===== config.mk =====
export PLATFORM = asap7
export DESIGN_NAME = onn_seq_ctrl
export DESIGN_NICKNAME = d
export VERILOG_FILES = /design/src/rtl/onn_seq_ctrl.sv
export SDC_FILE = /design/constraint.sdc
export NUM_CORES = 1
export LEC_CHECK = 0
export ABC_AREA = 1
export BUFFER_PORTS_ARGS = -buffer_cell BUFx2_ASAP7_75t_R
export CORE_MARGIN = 2.5
export CORE_UTILIZATION = 28
export CORNER = TC
export CTS_BUF_LIST = BUFx4_ASAP7_75t_R
export DETAILED_ROUTE_END_ITERATION = 10
export GPL_TIMING_DRIVEN = 0
export PLACE_DENSITY = 0.56
export SKIP_CTS_REPAIR_TIMING = 1
export SLEW_MARGIN = 5
export SYNTH_ARGS = -nofsm -noshare
export SYNTH_HDL_FRONTEND = slang
export SYNTH_SLANG_ARGS = --single-unit

===== constraint.sdc =====
# times in ps, capacitances in fF
create_clock -name sclk -period 560 [get_ports sclk]
set_input_delay 112 -clock sclk [delete_from_list [all_inputs] [get_ports sclk]]
set_output_delay 112 -clock sclk [all_outputs]
set_load 2 [all_outputs]

===== src/rtl/onn_seq_ctrl.sv =====
// onn_seq_ctrl: serial phase loader and run sequencer for the ONN array.
// Loads SW = N_NEURON*PHASE_W phase bits MSB-first, then runs the neuron
// bank, issuing drop/state_check strobes each PERIOD and declaring steady
// (STEADY_PERIODS change-free checks) or inconsistent (MAX_PERIODS checks).
// Ports: sclk, re (async active-high reset), data_in/load (serial load),
//   start (run pulse), state_changed (per-neuron flags) -> state, load_done,
//   re_n, drop, state_check, busy, steady, inconsistent, period_cnt,
//   n_changed.
// Option: define ONN_POPCOUNT_EN to register the popcount of state_changed
//   on n_changed; otherwise n_changed is tied to zero.
module onn_seq_ctrl #(
  parameter int N_NEURON       = 15,
  parameter int PHASE_W        = 4,
  parameter int PERIOD         = 16,
  parameter int STEADY_PERIODS = 3,
  parameter int MAX_PERIODS    = 255,
  localparam int SW  = N_NEURON * PHASE_W,
  localparam int PCW = $clog2(MAX_PERIODS + 1),
  localparam int NCW = $clog2(N_NEURON + 1)
) (
  input  logic                sclk,
  input  logic                re,
  input  logic                data_in,
  input  logic                load,
  input  logic                start,
  input  logic [N_NEURON-1:0] state_changed,
  output logic [SW-1:0]       state,
  output logic                load_done,
  output logic                re_n,
  output logic                drop,
  output logic                state_check,
  output logic                busy,
  output logic                steady,
  output logic                inconsistent,
  output logic [PCW-1:0]      period_cnt,
  output logic [NCW-1:0]      n_changed
);

  localparam int SCW = $clog2(STEADY_PERIODS + 1);
  localparam int PHW = $clog2(PERIOD);
  localparam int BCW = $clog2(SW + 1);

  typedef enum logic [2:0] {
    S_IDLE,
    S_SHIFT,
    S_READY,
    S_RUN,
    S_STEADY,
    S_TIMEOUT
  } fsm_e;

  fsm_e           fsm_q, fsm_d;
  logic [SW-1:0]  sr_q, sr_d;
  logic [BCW-1:0] bit_cnt_q, bit_cnt_d;
  logic           load_done_q, load_done_d;
  logic           re_n_q, re_n_d;
  logic           drop_q, drop_d;
  logic           check_q, check_d;
  logic           busy_q, busy_d;
  logic           steady_q, steady_d;
  logic           incons_q, incons_d;
  logic [PCW-1:0] period_q, period_d;
  logic [SCW-1:0] stable_q, stable_d;
  logic [PHW-1:0] phase_q, phase_d;

  logic [SW-1:0]  shift_in;
  logic [BCW-1:0] bit_inc;
  logic [PCW-1:0] period_inc;
  logic [SCW-1:0] stable_nx;
  logic           reload;
  logic           launch;
  logic           run_stay;

  assign shift_in = {sr_q[SW-2:0], data_in};
  assign bit_inc  = bit_cnt_q + 1'b1;

  // Saturating check counter and change-free streak.
  assign period_inc = (period_q == PCW'(MAX_PERIODS)) ?
                      period_q : period_q + 1'b1;
  assign stable_nx  = (state_changed != '0) ? '0 :
                      (stable_q == SCW'(STEADY_PERIODS)) ?
                      stable_q : stable_q + 1'b1;

  always_comb begin
    fsm_d       = fsm_q;
    sr_d        = sr_q;
    bit_cnt_d   = bit_cnt_q;
    load_done_d = load_done_q;
    steady_d    = steady_q;
    incons_d    = incons_q;
    period_d    = period_q;
    stable_d    = stable_q;
    phase_d     = phase_q;
    reload      = 1'b0;
    launch      = 1'b0;

    unique case (fsm_q)
      S_IDLE: reload = load;
      S_SHIFT: begin
        if (load) begin
          sr_d = shift_in;
          if (bit_inc == BCW'(SW)) begin
            fsm_d       = S_READY;
            bit_cnt_d   = '0;
            load_done_d = 1'b1;
          end else begin
            bit_cnt_d = bit_inc;
          end
        end else begin
          fsm_d     = S_IDLE;
          bit_cnt_d = '0;
        end
      end
      S_READY, S_STEADY, S_TIMEOUT: begin
        reload = load;
        launch = start & ~load;
      end
      S_RUN: begin
        phase_d = (phase_q == PHW'(PERIOD - 1)) ?
                  '0 : phase_q + 1'b1;
        if (check_q) begin
          period_d = period_inc;
          stable_d = stable_nx;
          // A tie between convergence and timeout resolves to steady.
          if (stable_nx == SCW'(STEADY_PERIODS)) begin
            fsm_d    = S_STEADY;
            steady_d = 1'b1;
          end else if (period_inc == PCW'(MAX_PERIODS)) begin
            fsm_d    = S_TIMEOUT;
            incons_d = 1'b1;
          end
        end
      end
      default: fsm_d = S_IDLE;
    endcase

    if (reload) begin
      fsm_d       = S_SHIFT;
      sr_d        = shift_in;
      bit_cnt_d   = BCW'(1);
      load_done_d = 1'b0;
      steady_d    = 1'b0;
      incons_d    = 1'b0;
    end

    if (launch) begin
      fsm_d    = S_RUN;
      phase_d  = '0;
      stable_d = '0;
      period_d = '0;
      steady_d = 1'b0;
      incons_d = 1'b0;
    end

    // Strobes only while staying in RUN, so stale phase never leaks
    // into the first cycle of a new run or into a terminal state.
    run_stay = (fsm_q == S_RUN) && (fsm_d == S_RUN);
    re_n_d   = (fsm_d == S_RUN);
    drop_d   = run_stay && (phase_q == PHW'(PERIOD - 1));
    check_d  = run_stay && drop_q;
    busy_d   = (fsm_d == S_SHIFT) || (fsm_d == S_RUN);
  end

  always_ff @(posedge sclk or posedge re) begin
    if (re) begin
      fsm_q       <= S_IDLE;
      sr_q        <= '0;
      bit_cnt_q   <= '0;
      load_done_q <= 1'b0;
      re_n_q      <= 1'b0;
      drop_q      <= 1'b0;
      check_q     <= 1'b0;
      busy_q      <= 1'b0;
      steady_q    <= 1'b0;
      incons_q    <= 1'b0;
      period_q    <= '0;
      stable_q    <= '0;
      phase_q     <= '0;
    end else begin
      fsm_q       <= fsm_d;
      sr_q        <= sr_d;
      bit_cnt_q   <= bit_cnt_d;
      load_done_q <= load_done_d;
      re_n_q      <= re_n_d;
      drop_q      <= drop_d;
      check_q     <= check_d;
      busy_q      <= busy_d;
      steady_q    <= steady_d;
      incons_q    <= incons_d;
      period_q    <= period_d;
      stable_q    <= stable_d;
      phase_q     <= phase_d;
    end
  end

`ifdef ONN_POPCOUNT_EN
  logic [NCW-1:0] pop;
  logic [NCW-1:0] nchg_q, nchg_d;
  logic           nchg_clr;

  always_comb begin
    pop = '0;
    for (int i = 0; i < N_NEURON; i++) begin
      pop = pop + NCW'(state_changed[i]);
    end
  end

  // Cleared by any accepted load or start; load is ignored only in RUN.
  assign nchg_clr = (load && fsm_q != S_RUN) ||
                    (start && (fsm_q == S_READY ||
                               fsm_q == S_STEADY ||
                               fsm_q == S_TIMEOUT));

  always_comb begin
    nchg_d = nchg_q;
    if (nchg_clr) begin
      nchg_d = '0;
    end else if (fsm_q == S_RUN && check_q) begin
      nchg_d = pop;
    end
  end

  always_ff @(posedge sclk or posedge re) begin
    if (re) begin
      nchg_q <= '0;
    end else begin
      nchg_q <= nchg_d;
    end
  end

  assign n_changed = nchg_q;
`else
  assign n_changed = '0;
`endif

  assign state        = sr_q;
  assign load_done    = load_done_q;
  assign re_n         = re_n_q;
  assign drop         = drop_q;
  assign state_check  = check_q;
  assign busy         = busy_q;
  assign steady       = steady_q;
  assign inconsistent = incons_q;
  assign period_cnt   = period_q;

endmodule


# [Word level (Yosys, flattened, before mapping)]
# Cells that the tools add are included.
# Widths: inputs -> output; s select.
[word_totals] in_bits=20 reg_bits=90 word_cells=99
[op_classes] n_reduce_logical=22 n_bitwise=2 eq_ne=14 n_addsub=4 muxes=44
[ops] cell="$mux 60" count=3
[ops] cell="$mux 8" count=4
[ops] cell="$mux 6" count=4
[ops] cell="$mux 3" count=7
[ops] cell="$mux 1" count=17
[ops] cell="$eq 8x8->1 const B" count=2
[ops] cell="$reduce_bool 15->1" count=1
[ops] cell="$mux 4" count=3
[ops] cell="$reduce_bool 3->1" count=4
[ops] cell="$mux 2" count=5
[ops] cell="$reduce_bool 2->1" count=5
[ops] cell="$eq 3x2->1 const B" count=3
[ops] cell="$pmux 3 s3" count=1
[ops] cell="$add 8x1->8 const B" count=1
[ops] cell="$add 6x1->6 const B" count=1
[ops] cell="$eq 3x1->1 const B" count=2
[ops] cell="$eq 3x3->1 const B" count=2
[ops] cell="$eq 6x6->1 const B" count=1
[ops] cell="$reduce_and 3->1" count=2
[ops] cell="$add 4x1->4 const B" count=1
[ops] cell="$eq 2x2->1 const B" count=2
[ops] cell="$eq 4x4->1 const B" count=1
[ops] cell="$reduce_and 2->1" count=2
[ops] cell="$reduce_and 4->1" count=1
[ops] cell="other kinds (9)" count=11

# [Depth between registers and ports, before layout]
# Gate-level depths: netlist of the first run.
[depth] word_depth=12 depth_mapped=10

# [Least setup slack after synthesis of the first run]
# Ideal clock, no wire load.
[synth_path] path_kind="reg2reg" startpoint="register fsm_q[2]" endpoint="register bit_cnt_q[3]" required_time_ps=541.5 setup_slack_ps=264.6 arrival_time_ps=276.9 path_buffers=0 path_stages_with_launch=10 cell_sequence="DFFASRHQNx1 INVx2 NOR2x2 INVx2 OAI21x1 NOR2x2 NOR2x1 OR3x1 XOR2x2 AND2x4"
[synth_via] elab_chain_cells=4
[synth_rtl] item="from (decl)" line_no="52" text="fsm_e fsm_q, fsm_d;"
[synth_rtl] item="from (signal assigned)" line_no="180" text="fsm_q <= fsm_d;"
[synth_rtl] item="$eq 3x2->1, or another cell as far along" line_no="97" text="unique case (fsm_q)"
[synth_rtl] item="$reduce_or 4->1 (no line)"
[synth_rtl] item="$mux 1" line_no="97"
[synth_rtl] item="$mux 6 or $reduce_bool 2->1 (tied branches)"
[synth_rtl] item="to (signal assigned)" line_no="182" text="bit_cnt_q <= bit_cnt_d;"
[synth_rtl] item="to (decl)" line_no="54" text="logic [BCW-1:0] bit_cnt_q, bit_cnt_d;"
# Several ways; a longest one is shown, not always the timed one.
# A chain may end at the register's enable or synchronous reset.

# [Worst setup path in the final report of the first run]
[layout_path] startpoint="register check_q (netlist: state_check)" endpoint="output port state_check"
[layout_rtl] item="from (decl)" line_no="58" text="logic check_q, check_d;"
[layout_rtl] item="from (signal assigned)" line_no="186" text="check_q <= check_d;"
[layout_rtl] item="to (decl)" line_no="31" text="output logic state_check,"
# No word-level cell between the ends.

==> impl_metrics.py, run 1 <==
metrics = {
    "run_status": {
        "outcome": "finished, final reports clean",
    },
    "global_routing": {
        "overflow": 0,
        "top_usage_layer": "M2",
        "grt_start_max_net_pins": 44,
        "grt_pass1_vias": 4155,
        "gr-usage-m4": 0.02501,
        "m2_usage": 0.09191,
        "grt_use_m3": 0.07773,
        "grt_usage": 0.04200,
        "grt_pass1_wl_um": 2216,
    },
    "clocking": {
        "clk_pin_slew_ps": 27,
        "clk_latency_ps": 65,
        "cts_buffers": 9,
        "clockBufferDepth": 2,
        "htree_levels": 3,
        "cts_root_buf": "BUFx4",
        "cts_tree": "built",
        "cts_sinks": 90,
    },
    "cells_and_area": {
        "final_util": 0.3566,
        "num-fill-cells": 1148,
        "diodes": 0,
        "nets": 691,
        "multi_input_area_um2": 24.83,
        "seq_area_um2": 34.12,
        "area_growth_pct": 24.74,
        "drive_above_1_share": 0.2859,
    },
    "drt": {
        "route.m4.wl_um": 171,
        "drt_first_iter_violations": 129,
        "first_pass_iters": 4,
        "vias": 4467,
        "wl_m3_um": 625,
        "viasPerCell": 5.676,
        "wl_um": 1428,
        "m2_length_um": 587,
        "ant_nets": 0,
        "drc": 0,
        "routedWlPerCell_um": 1.814,
    },
    "sta": {
        "tns_ps": 0,
        "timing.fmax_ghz": 2.997,
        "finalHoldViolations": 0,
        "clock_skew_ps": 4.972,
        "tightest_slew_ps": 81.03,
        "finalSetupViolations": 0,
        "finalCriticalPeriod_ps": 333.6,
        "drv_slew": 0,
        "min_period_over_period": 0.5957,
        "slew_headroom": 0.7468,
        "rsz0062_at_grt": "no",
        "whs_ps": 53.44,
    },
    "run": {
        "drv_cap": 0,
    },
    "yosys": {
        "postSynthCellCount": 472,
        "synth_top_flop_cell": "DFFASRHQNx1",
        "synth_area_leaders": "DFFASRHQNx1, NOR2x1, INVx1",
        "syn-cell-area_um2": 66.06,
        "yosysSeqAreaShare": 0.5164,
        "yosysTopAreaCell": "DFFASRHQNx1",
        "yosysWarnings": 1,
        "yosysUniqueCellTypes": 31,
        "synthArstFlopShare": 1.000,
        "synth_top_cell_area_share": 0.5164,
        "yosys_register_bits": 90,
        "synth.avg_cell_area_um2": 0.1400,
    },
    "floorplanning": {
        "ios": 99,
        "initial_core_util": 0.2859,
        "coreArea_um2": 231.1,
        "die_area_um2": 414.5,
        "fp-row-count": 56,
        "die_y_um": 20.36,
        "die_x_um": 20.36,
    },
    "critical_path": {
        "cp_data_arrival_time_ps": 222,
        "worstSetupEndpointType": "output pin",
        "critPathMaxStageDelay_ps": 74,
        "path_buf_inv": 2,
        "crit_type": "flop to output pin",
        "critical_path.slowest_cell": "DFFASRHQNx1",
        "cp_max_fo": 10,
        "critPathLaunchType": "flop",
        "critical_path_required_ps": 448,
        "crit_chain": "INVx1 > BUFx2",
        "crit_family": "buffers and inverters",
    },
    "placement": {
        "place_hpwl_um": 1123,
        "gp_congestion": 0.5009,
        "port_buffers": 94,
    },
    "power_and_ir_drop": {
        "peakVddDrop_uv": 2611,
        "leakage_nw": 58.77,
        "finalPower_mw": 0.8054,
        "pwr_density_cell_nw_per_um2": 9773,
    },
    "hold_path": {
        "hold_path.class": "input port to asynchronous set/reset pin",
    },
}
synthesized netlist by cell type, types with 2 or more instances:
cell         instances
AND2x2               6
AOI21x1              9
AO21x2              41
OA21x2               3
AND3x1              10
NAND2x1             16
OAI21x1             11
BUFx2                7
AO21x1              34
OR3x1                4
NOR2x2               3
BUFx3                7
NAND3x1              3
INVx1              105
NOR2x1              91
DFFASRHQNx1         90
BUFx12f              4
INVx2                2
AO32x1              11
XOR2x2               4
area by class of cell:
cell class / count / area share
plain buffers: 19 / 0.02813
repair buffers: 96 / 0.09236
flip-flops and latches: 90 / 0.4140
well taps: 112 / 0.03963
clock inverters: 5 / 0.004777
inverters: 107 / 0.05750
clock buffers: 10 / 0.01238
tie cells: 94 / 0.04989
multi-input cells: 254 / 0.3013
layout by cell type, fill, tap and decap left out, types with 6 or more instances in the layout:
master	instances
AND2x2	6
INVx1	104
TIEHIx1	90
OAI21x1	11
BUFx3	7
AOI21x1	9
AND3x1	10
NOR2x1	91
AO32x1	11
NAND2x1	16
BUFx4	10
AO21x1	34
BUFx2	101
DFFASRHQNx1	90
AO21x2	41
metal layers:
layer,vias up,part of all wire
M1,1754,-
M2,2463,0.41
M3,206,0.44
M4,44,0.12
M5,0,0.031
M6,0,0
M7,-,0
through the flow:
stage / cell area, µm² / instances / setup slack [ps]
2_1_floorplan: 70.09 / 564 / 210.9
3_3_place_gp: 80.20 / 770 / 115.9
3_5_place_dp: 80.99 / 772 / 248.8
4_1_cts: 82.41 / 787 / 223.7
5_1_grt: 82.41 / 787 / 216.0
6_report: 82.41 / 787 / 226.4
cells by family (layout without fill, tap and decap cells):
logic type / Yosys count / in the layout / synth area share
compound gates: 113 / 113 / 0.1766
flops: 90 / 90 / 0.5164
other cells: 2 / 94 / 0.001324
simple gates: 137 / 137 / 0.1896
xor+xnor: 4 / 4 / 0.009711
buf+inv: 126 / 237 / 0.1064
registers in the layout, indices dropped and copies added (netlist names):
signal,flops
fsm_q,3
re_n,1
bit_cnt_q,6
phase_q,4
busy,1
state,60
period_cnt,8
stable_q,2
load_done,1
state_check,1
drop,1
steady,1
inconsistent,1
worst paths after layout:
check | start | to | slack, ps | cells past startpoint
worst min-delay path | re | state[41]$_DFFE_PP0P_ | 53 | 2
worst max register to register | fsm_q[2]$_DFF_PP0_ | bit_cnt_q[3]$_DFFE_PP0P_ | 245 | 9
worst max-delay path | state_check$_DFF_PP0_ | state_check | 226 | 2
max in group asynchronous | re | state[20]$_DFFE_PP0P_ | 427 | 3
min in group sclk | inconsistent$_DFFE_PP0P_ | inconsistent$_DFFE_PP0P_ | 58 | 1
worst min register to register | inconsistent$_DFFE_PP0P_ | inconsistent$_DFFE_PP0P_ | 58 | 1
power by group:
group / switching (mW) / internal (mW)
clock: 0.0647 / 0.0361
combinational: 0.218 / 0.186
sequential: 0.0516 / 0.249
Note: power is estimated with default switching activity, not from simulation.
==> run 2, diff against run 1 <==
PLACE_DENSITY = 0.57   (was 0.56)
clock period = 280 ps   (was 560 ps; I/O delays follow)
==> impl_metrics.py, run 2 (synthesized netlist as in run 1, its figures left out) <==
metrics = {
    "placement": {
        "dp.cells": 772,
        "gp_congestion": 0.4860,
        "port_buffers": 94,
        "dpl_cell_area_um2": 81.05,
        "place_hpwl_um": 1115,
    },
    "floorplanning": {
        "coreArea_um2": 231.1,
        "initial_core_util": 0.2859,
        "die_y_um": 20.36,
        "ios": 99,
        "fp-row-count": 56,
        "die_area_um2": 414.5,
        "die_x_um": 20.36,
    },
    "clocking": {
        "clk_latency_ps": 68,
        "clk_pin_slew_ps": 30,
        "cts_tree": "built",
        "htree_levels": 3,
        "clockBufferDepth": 2,
        "cts_buffers": 9,
        "cts_root_buf": "BUFx4",
        "cts_sinks": 90,
    },
    "sta": {
        "slew_headroom": 0.7900,
        "rsz0062_at_grt": "yes",
        "setup_ws_ps": -12.81,
        "finalHoldViolations": 0,
        "tns_ps": -562.7,
        "finalCriticalPeriod_ps": 292.8,
        "tightest_slew_ps": 67.21,
        "clock_skew_ps": 5.988,
        "finalSetupViolations": 64,
        "whs_ps": 9.501,
        "drv_slew": 0,
        "timing.fmax_ghz": 3.415,
        "min_period_over_period": 1.046,
    },
    "drt": {
        "drt_first_iter_violations": 76,
        "vias": 4576,
        "viasPerCell": 5.663,
        "wl_um": 1458,
        "routedWlPerCell_um": 1.804,
        "ant_nets": 0,
        "first_pass_iters": 3,
        "drc": 0,
    },
    "critical_path": {
        "critPathMaxStageDelay_ps": 75,
        "crit_chain": "INVx2 > NOR2x2 > INVx2 > OAI21x1 > NOR2x2 > AO21x2 > BUFx12f > BUFx12f > NOR2x1 > AO21x2",
        "critical_path.slowest_cell": "DFFASRHQNx1",
        "crit_family": "buffers and inverters",
        "path_buf_inv": 4,
        "cp-startpoint": "fsm_q[2]$_DFF_PP0_",
        "worstSetupEndpointType": "flop",
        "r2r_start": "fsm_q[2]$_DFF_PP0_",
        "critPathLaunchType": "flop",
        "cp_max_fo": 10,
        "critical_path_required_ps": 329,
        "cp_data_arrival_time_ps": 342,
        "r2r_slack_ps": -13,
        "reg2reg_depth": 10,
        "crit_type": "flop to flop",
        "r2r_end": "state[5]$_DFFE_PP0P_",
    },
    "cells_and_area": {
        "stdcell_count": 808,
        "seq_area_um2": 34.12,
        "mostFrequentLayoutCells": "INVx1, BUFx2, DFFASRHQNx1, TIEHIx1, NOR2x1",
        "multi_input_area_um2": 25.31,
        "nets": 711,
        "largest_reg_flops": 60,
        "area_growth_pct": 28.96,
        "num-fill-cells": 1187,
        "design_area_um2": 85.19,
        "drive_above_1_share": 0.3204,
        "diodes": 0,
    },
    "run_status": {
        "outcome": "finished with violations",
        "failed_checks": "setup timing",
    },
    "hold_path": {
        "hp-start": "data_in",
        "min_path_cells": 2,
        "hold_end": "state[0]$_DFFE_PP0P_",
        "hold_path.class": "input port to flop",
    },
    "power_and_ir_drop": {
        "seqPwrFrac": 0.360,
        "pwr_density_cell_nw_per_um2": 19650,
        "intPower_mw": 0.9763,
        "peakVddDrop_uv": 5476,
        "leakage_nw": 63.51,
        "p_clk_frac": 0.129,
        "finalPower_mw": 1.674,
        "pwr-share-comb": 0.511,
        "power.switching_mw": 0.6975,
        "swShare": 0.4167,
    },
    "global_routing": {
        "overflow": 0,
        "grt_start_max_net_pins": 43,
        "grt_pass1_vias": 4116,
        "grt_pass1_wl_um": 2225,
        "grt_usage": 0.04243,
    },
    "run": {
        "drv_cap": 0,
    },
}
[run 2: cell types whose count changed in the layout (fill, tap and decap cells not counted), moves of 2 or more]
cell / change
BUFx3: +13
NOR2x1: -6
NOR2x2: +6
INVx1: -2
BUFx4f: +3
BUFx6f: +2
[run 2: routing by layer]
layer	vias up	track usage	routed length (µm)
M7	-	0	0
M6	0	0	0
M5	0	0.01495	62
M4	51	0.02200	149
M3	188	0.07715	659
M2	2543	0.09492	587
M1	1794	-	-
[run 2: worst reg2reg max path, delay by kind of cell, from the launching register on]
kind	cells	stage delay, ps
compound gates	3	68
buf+inv	4	79
flops	1	75
simple gates	3	53
[run 2: how the worst max path moves through the flow]
stage	endpoint	depth (start not counted)
floorplan	bit_cnt_q[3]$_DFFE_PP0P_	9
global placement	state[29]$_DFFE_PP0P_	9
detailed placement	state[30]$_DFFE_PP0P_	9
CTS	state[30]$_DFFE_PP0P_	9
global route	state[4]$_DFFE_PP0P_	10
finish	state[5]$_DFFE_PP0P_	10
[run 2: area by class of cell]
| class | instances | share of cell area |
|---|---|---|
| timing repair buffer | 116 | 0.1097 |
| sequential | 90 | 0.4005 |
| buffer | 19 | 0.03166 |
| tap | 112 | 0.03834 |
| clock inverter | 7 | 0.007702 |
| inverter | 107 | 0.05596 |
| clock buffer | 9 | 0.01078 |
| tie | 94 | 0.04826 |
| multi-input combinational | 254 | 0.2971 |
[run 2: through the flow]
step                utilization  setup slack [ps]
floorplan                     -            -8.988
global placement         0.3474            -28.72
detailed placement       0.3508            -28.93
CTS                      0.3576            -33.63
global route             0.3687            -23.28
finish                   0.3687            -12.81
[run 2: power by group through the flow]
stage / logic, mW / registers, mW / clock network, mW
final: 0.855 / 0.603 / 0.216
after global routing: 0.912 / 0.613 / 0.235
after CTS: 0.829 / 0.603 / 0.224
after detailed placement: 0.826 / 0.612 / 0
after global placement: 0.822 / 0.612 / 0
after floorplan: 0.610 / 0.601 / 0
==> run 3, diff against run 2 <==
--- a/config.mk
+++ b/config.mk
@@ -15,3 +15,3 @@
 export GPL_TIMING_DRIVEN = 0
-export PLACE_DENSITY = 0.57
+export PLACE_DENSITY = 0.56
 export SKIP_CTS_REPAIR_TIMING = 1
==> constraint.sdc (replaced) <==
# times in ps, capacitances in fF
create_clock -name sclk -period 345 [get_ports sclk]
set_input_delay 17.25 -clock sclk [delete_from_list [all_inputs] [get_ports sclk]]
set_output_delay 17.25 -clock sclk [all_outputs]
set_load 2 [all_outputs]
==> impl_metrics.py, run 3 (synthesized netlist as in run 1, its figures left out) <==
metrics = {
    "drt": {
        "wl_m3_um": 627,
        "first_pass_iters": 4,
        "drt_first_iter_violations": 130,
        "vias": 4482,
        "route.m4.wl_um": 170,
        "drc": 0,
        "viasPerCell": 5.659,
        "routedWlPerCell_um": 1.807,
        "m2_length_um": 588,
        "ant_nets": 0,
        "wl_um": 1431,
    },
    "floorplanning": {
        "initial_core_util": 0.2859,
        "coreArea_um2": 231.1,
        "die_area_um2": 414.5,
        "die_y_um": 20.36,
        "fp-row-count": 56,
        "die_x_um": 20.36,
        "ios": 99,
    },
    "cells_and_area": {
        "num-fill-cells": 1150,
        "diodes": 0,
        "final_util": 0.3582,
        "stdcell_count": 792,
        "largest_reg_flops": 60,
        "nets": 696,
        "drive_above_1_share": 0.2912,
        "area_growth_pct": 25.29,
        "mostFrequentLayoutCells": "BUFx2, INVx1, NOR2x1",
        "final_common_cell": "BUFx2",
    },
    "power_and_ir_drop": {
        "finalPower_mw": 1.308,
        "seqPwrFrac": 0.372,
        "intPower_mw": 0.7647,
        "power.switching_mw": 0.5435,
        "peakVddDrop_uv": 4233,
        "leakage_nw": 59.11,
        "pwr_density_cell_nw_per_um2": 15810,
        "p_clk_frac": 0.125,
        "pwr-share-comb": 0.502,
        "swShare": 0.4154,
    },
    "hold_path": {
        "hold_path.class": "input port to asynchronous set/reset pin",
    },
    "critical_path": {
        "critPathLaunchType": "flop",
        "critPathMaxStageDelay_ps": 83,
        "reg2reg_depth": 9,
        "cp_data_arrival_time_ps": 367,
        "worstSetupEndpointType": "flop",
        "path_buf_inv": 2,
        "cp_num_cells": 9,
        "crit_family": "simple AND/OR/NAND/NOR gates",
        "critical_path_required_ps": 397,
        "cp_max_fo": 7,
        "crit_chain": "INVx2 > NOR2x2 > INVx2 > OAI21x1 > NOR2x2 > NOR2x1 > OR3x1 > XOR2x2 > AND2x4",
        "crit_type": "flop to flop",
        "critical_path.slowest_cell": "DFFASRHQNx1",
    },
    "sta": {
        "finalCriticalPeriod_ps": 315.1,
        "min_period_over_period": 0.9132,
        "rsz0062_at_grt": "no",
        "drv_slew": 0,
        "whs_ps": 5.161,
        "finalHoldViolations": 0,
        "slew_headroom": 0.7475,
        "clock_skew_ps": 4.640,
        "timing.fmax_ghz": 3.174,
        "finalSetupViolations": 0,
        "tightest_slew_ps": 80.80,
    },
    "global_routing": {
        "grt_usage": 0.04200,
        "grt_start_max_net_pins": 44,
        "grt_pass1_vias": 4155,
        "grt_pass1_wl_um": 2216,
        "overflow": 0,
    },
    "placement": {
        "dp.cells": 772,
        "place_hpwl_um": 1123,
        "gp_congestion": 0.5009,
        "port_buffers": 94,
    },
    "clocking": {
        "clk_latency_ps": 65,
        "clockBufferDepth": 2,
        "cts_root_buf": "BUFx4",
        "htree_levels": 3,
        "clk_pin_slew_ps": 28,
        "cts_buffers": 9,
        "cts_tree": "built",
        "cts_sinks": 90,
    },
    "run": {
        "drv_cap": 0,
    },
    "run_status": {
        "outcome": "finished, final reports clean",
    },
}
[run 3: changes by cell type in the layout (fill, tap and decap cells not counted), moves of 2 or more]
cell    delta
BUFx6f     -2
INVx1      +2
BUFx2      +4
BUFx4f     -3
NOR2x1     +6
BUFx3     -13
NOR2x2     -6
[run 3: layout make-up]
type	count	area (µm²)	share of cell area
sequential	90	34.12	0.4122
multi-input combinational	254	24.83	0.3000
timing repair buffer	101	7.975	0.09635
inverter	107	4.739	0.05725
tie	94	4.112	0.04967
tap	112	3.266	0.03946
buffer	19	2.318	0.02801
clock buffer	10	1.021	0.01233
clock inverter	5	0.3937	0.004756
[run 3: power by group through the flow]
stage	sequential [mW]	clock, mW	combinational (mW)
global route	0.495	0.179	0.703
detailed placement	0.495	0	0.671
CTS	0.488	0.170	0.673
floorplan	0.488	0	0.493
finish	0.487	0.164	0.657
global placement	0.496	0	0.666
[run 3: final timing paths]
check | slack, ps | start | endpoint
setup / recovery | 30 | fsm_q[2]$_DFF_PP0_ | bit_cnt_q[3]$_DFFE_PP0P_
hold / removal | 5 | re | state[36]$_DFFE_PP0P_
setup reg to reg | 30 | fsm_q[2]$_DFF_PP0_ | bit_cnt_q[3]$_DFFE_PP0P_
hold reg to reg | 58 | inconsistent$_DFFE_PP0P_ | inconsistent$_DFFE_PP0P_
max in group asynchronous | 294 | re | period_cnt[0]$_DFFE_PP0P_
min in group sclk | 5 | load | bit_cnt_q[0]$_DFFE_PP0P_
[run 3: worst reg2reg max path, stage by stage, from the launching register on]
cell         delay [ps]
DFFASRHQNx1          83
INVx2                24
NOR2x2               16
INVx2                11
OAI21x1              23
NOR2x2               20
NOR2x1               29
OR3x1                42
XOR2x2               36
AND2x4               18
[run 3: metrics by stage]
stage	setup TNS [ps]	area [µm²]	setup slack (ps)
floorplan	0	70.09	49.58
global placement	-123.8	80.20	-4.353
detailed placement	0	80.99	33.81
CTS	0	82.41	30.16
global route	0	82.77	17.63
finish	0	82.77	29.95
[run 3: routing by layer]
metal	part of all wire	up-vias	track usage
M6	0	0	0
M5	0.031	0	0.01206
M4	0.12	44	0.02501
M7	0	-	0
M2	0.41	2466	0.09191
M3	0.44	208	0.07773
M1	-	1764	-
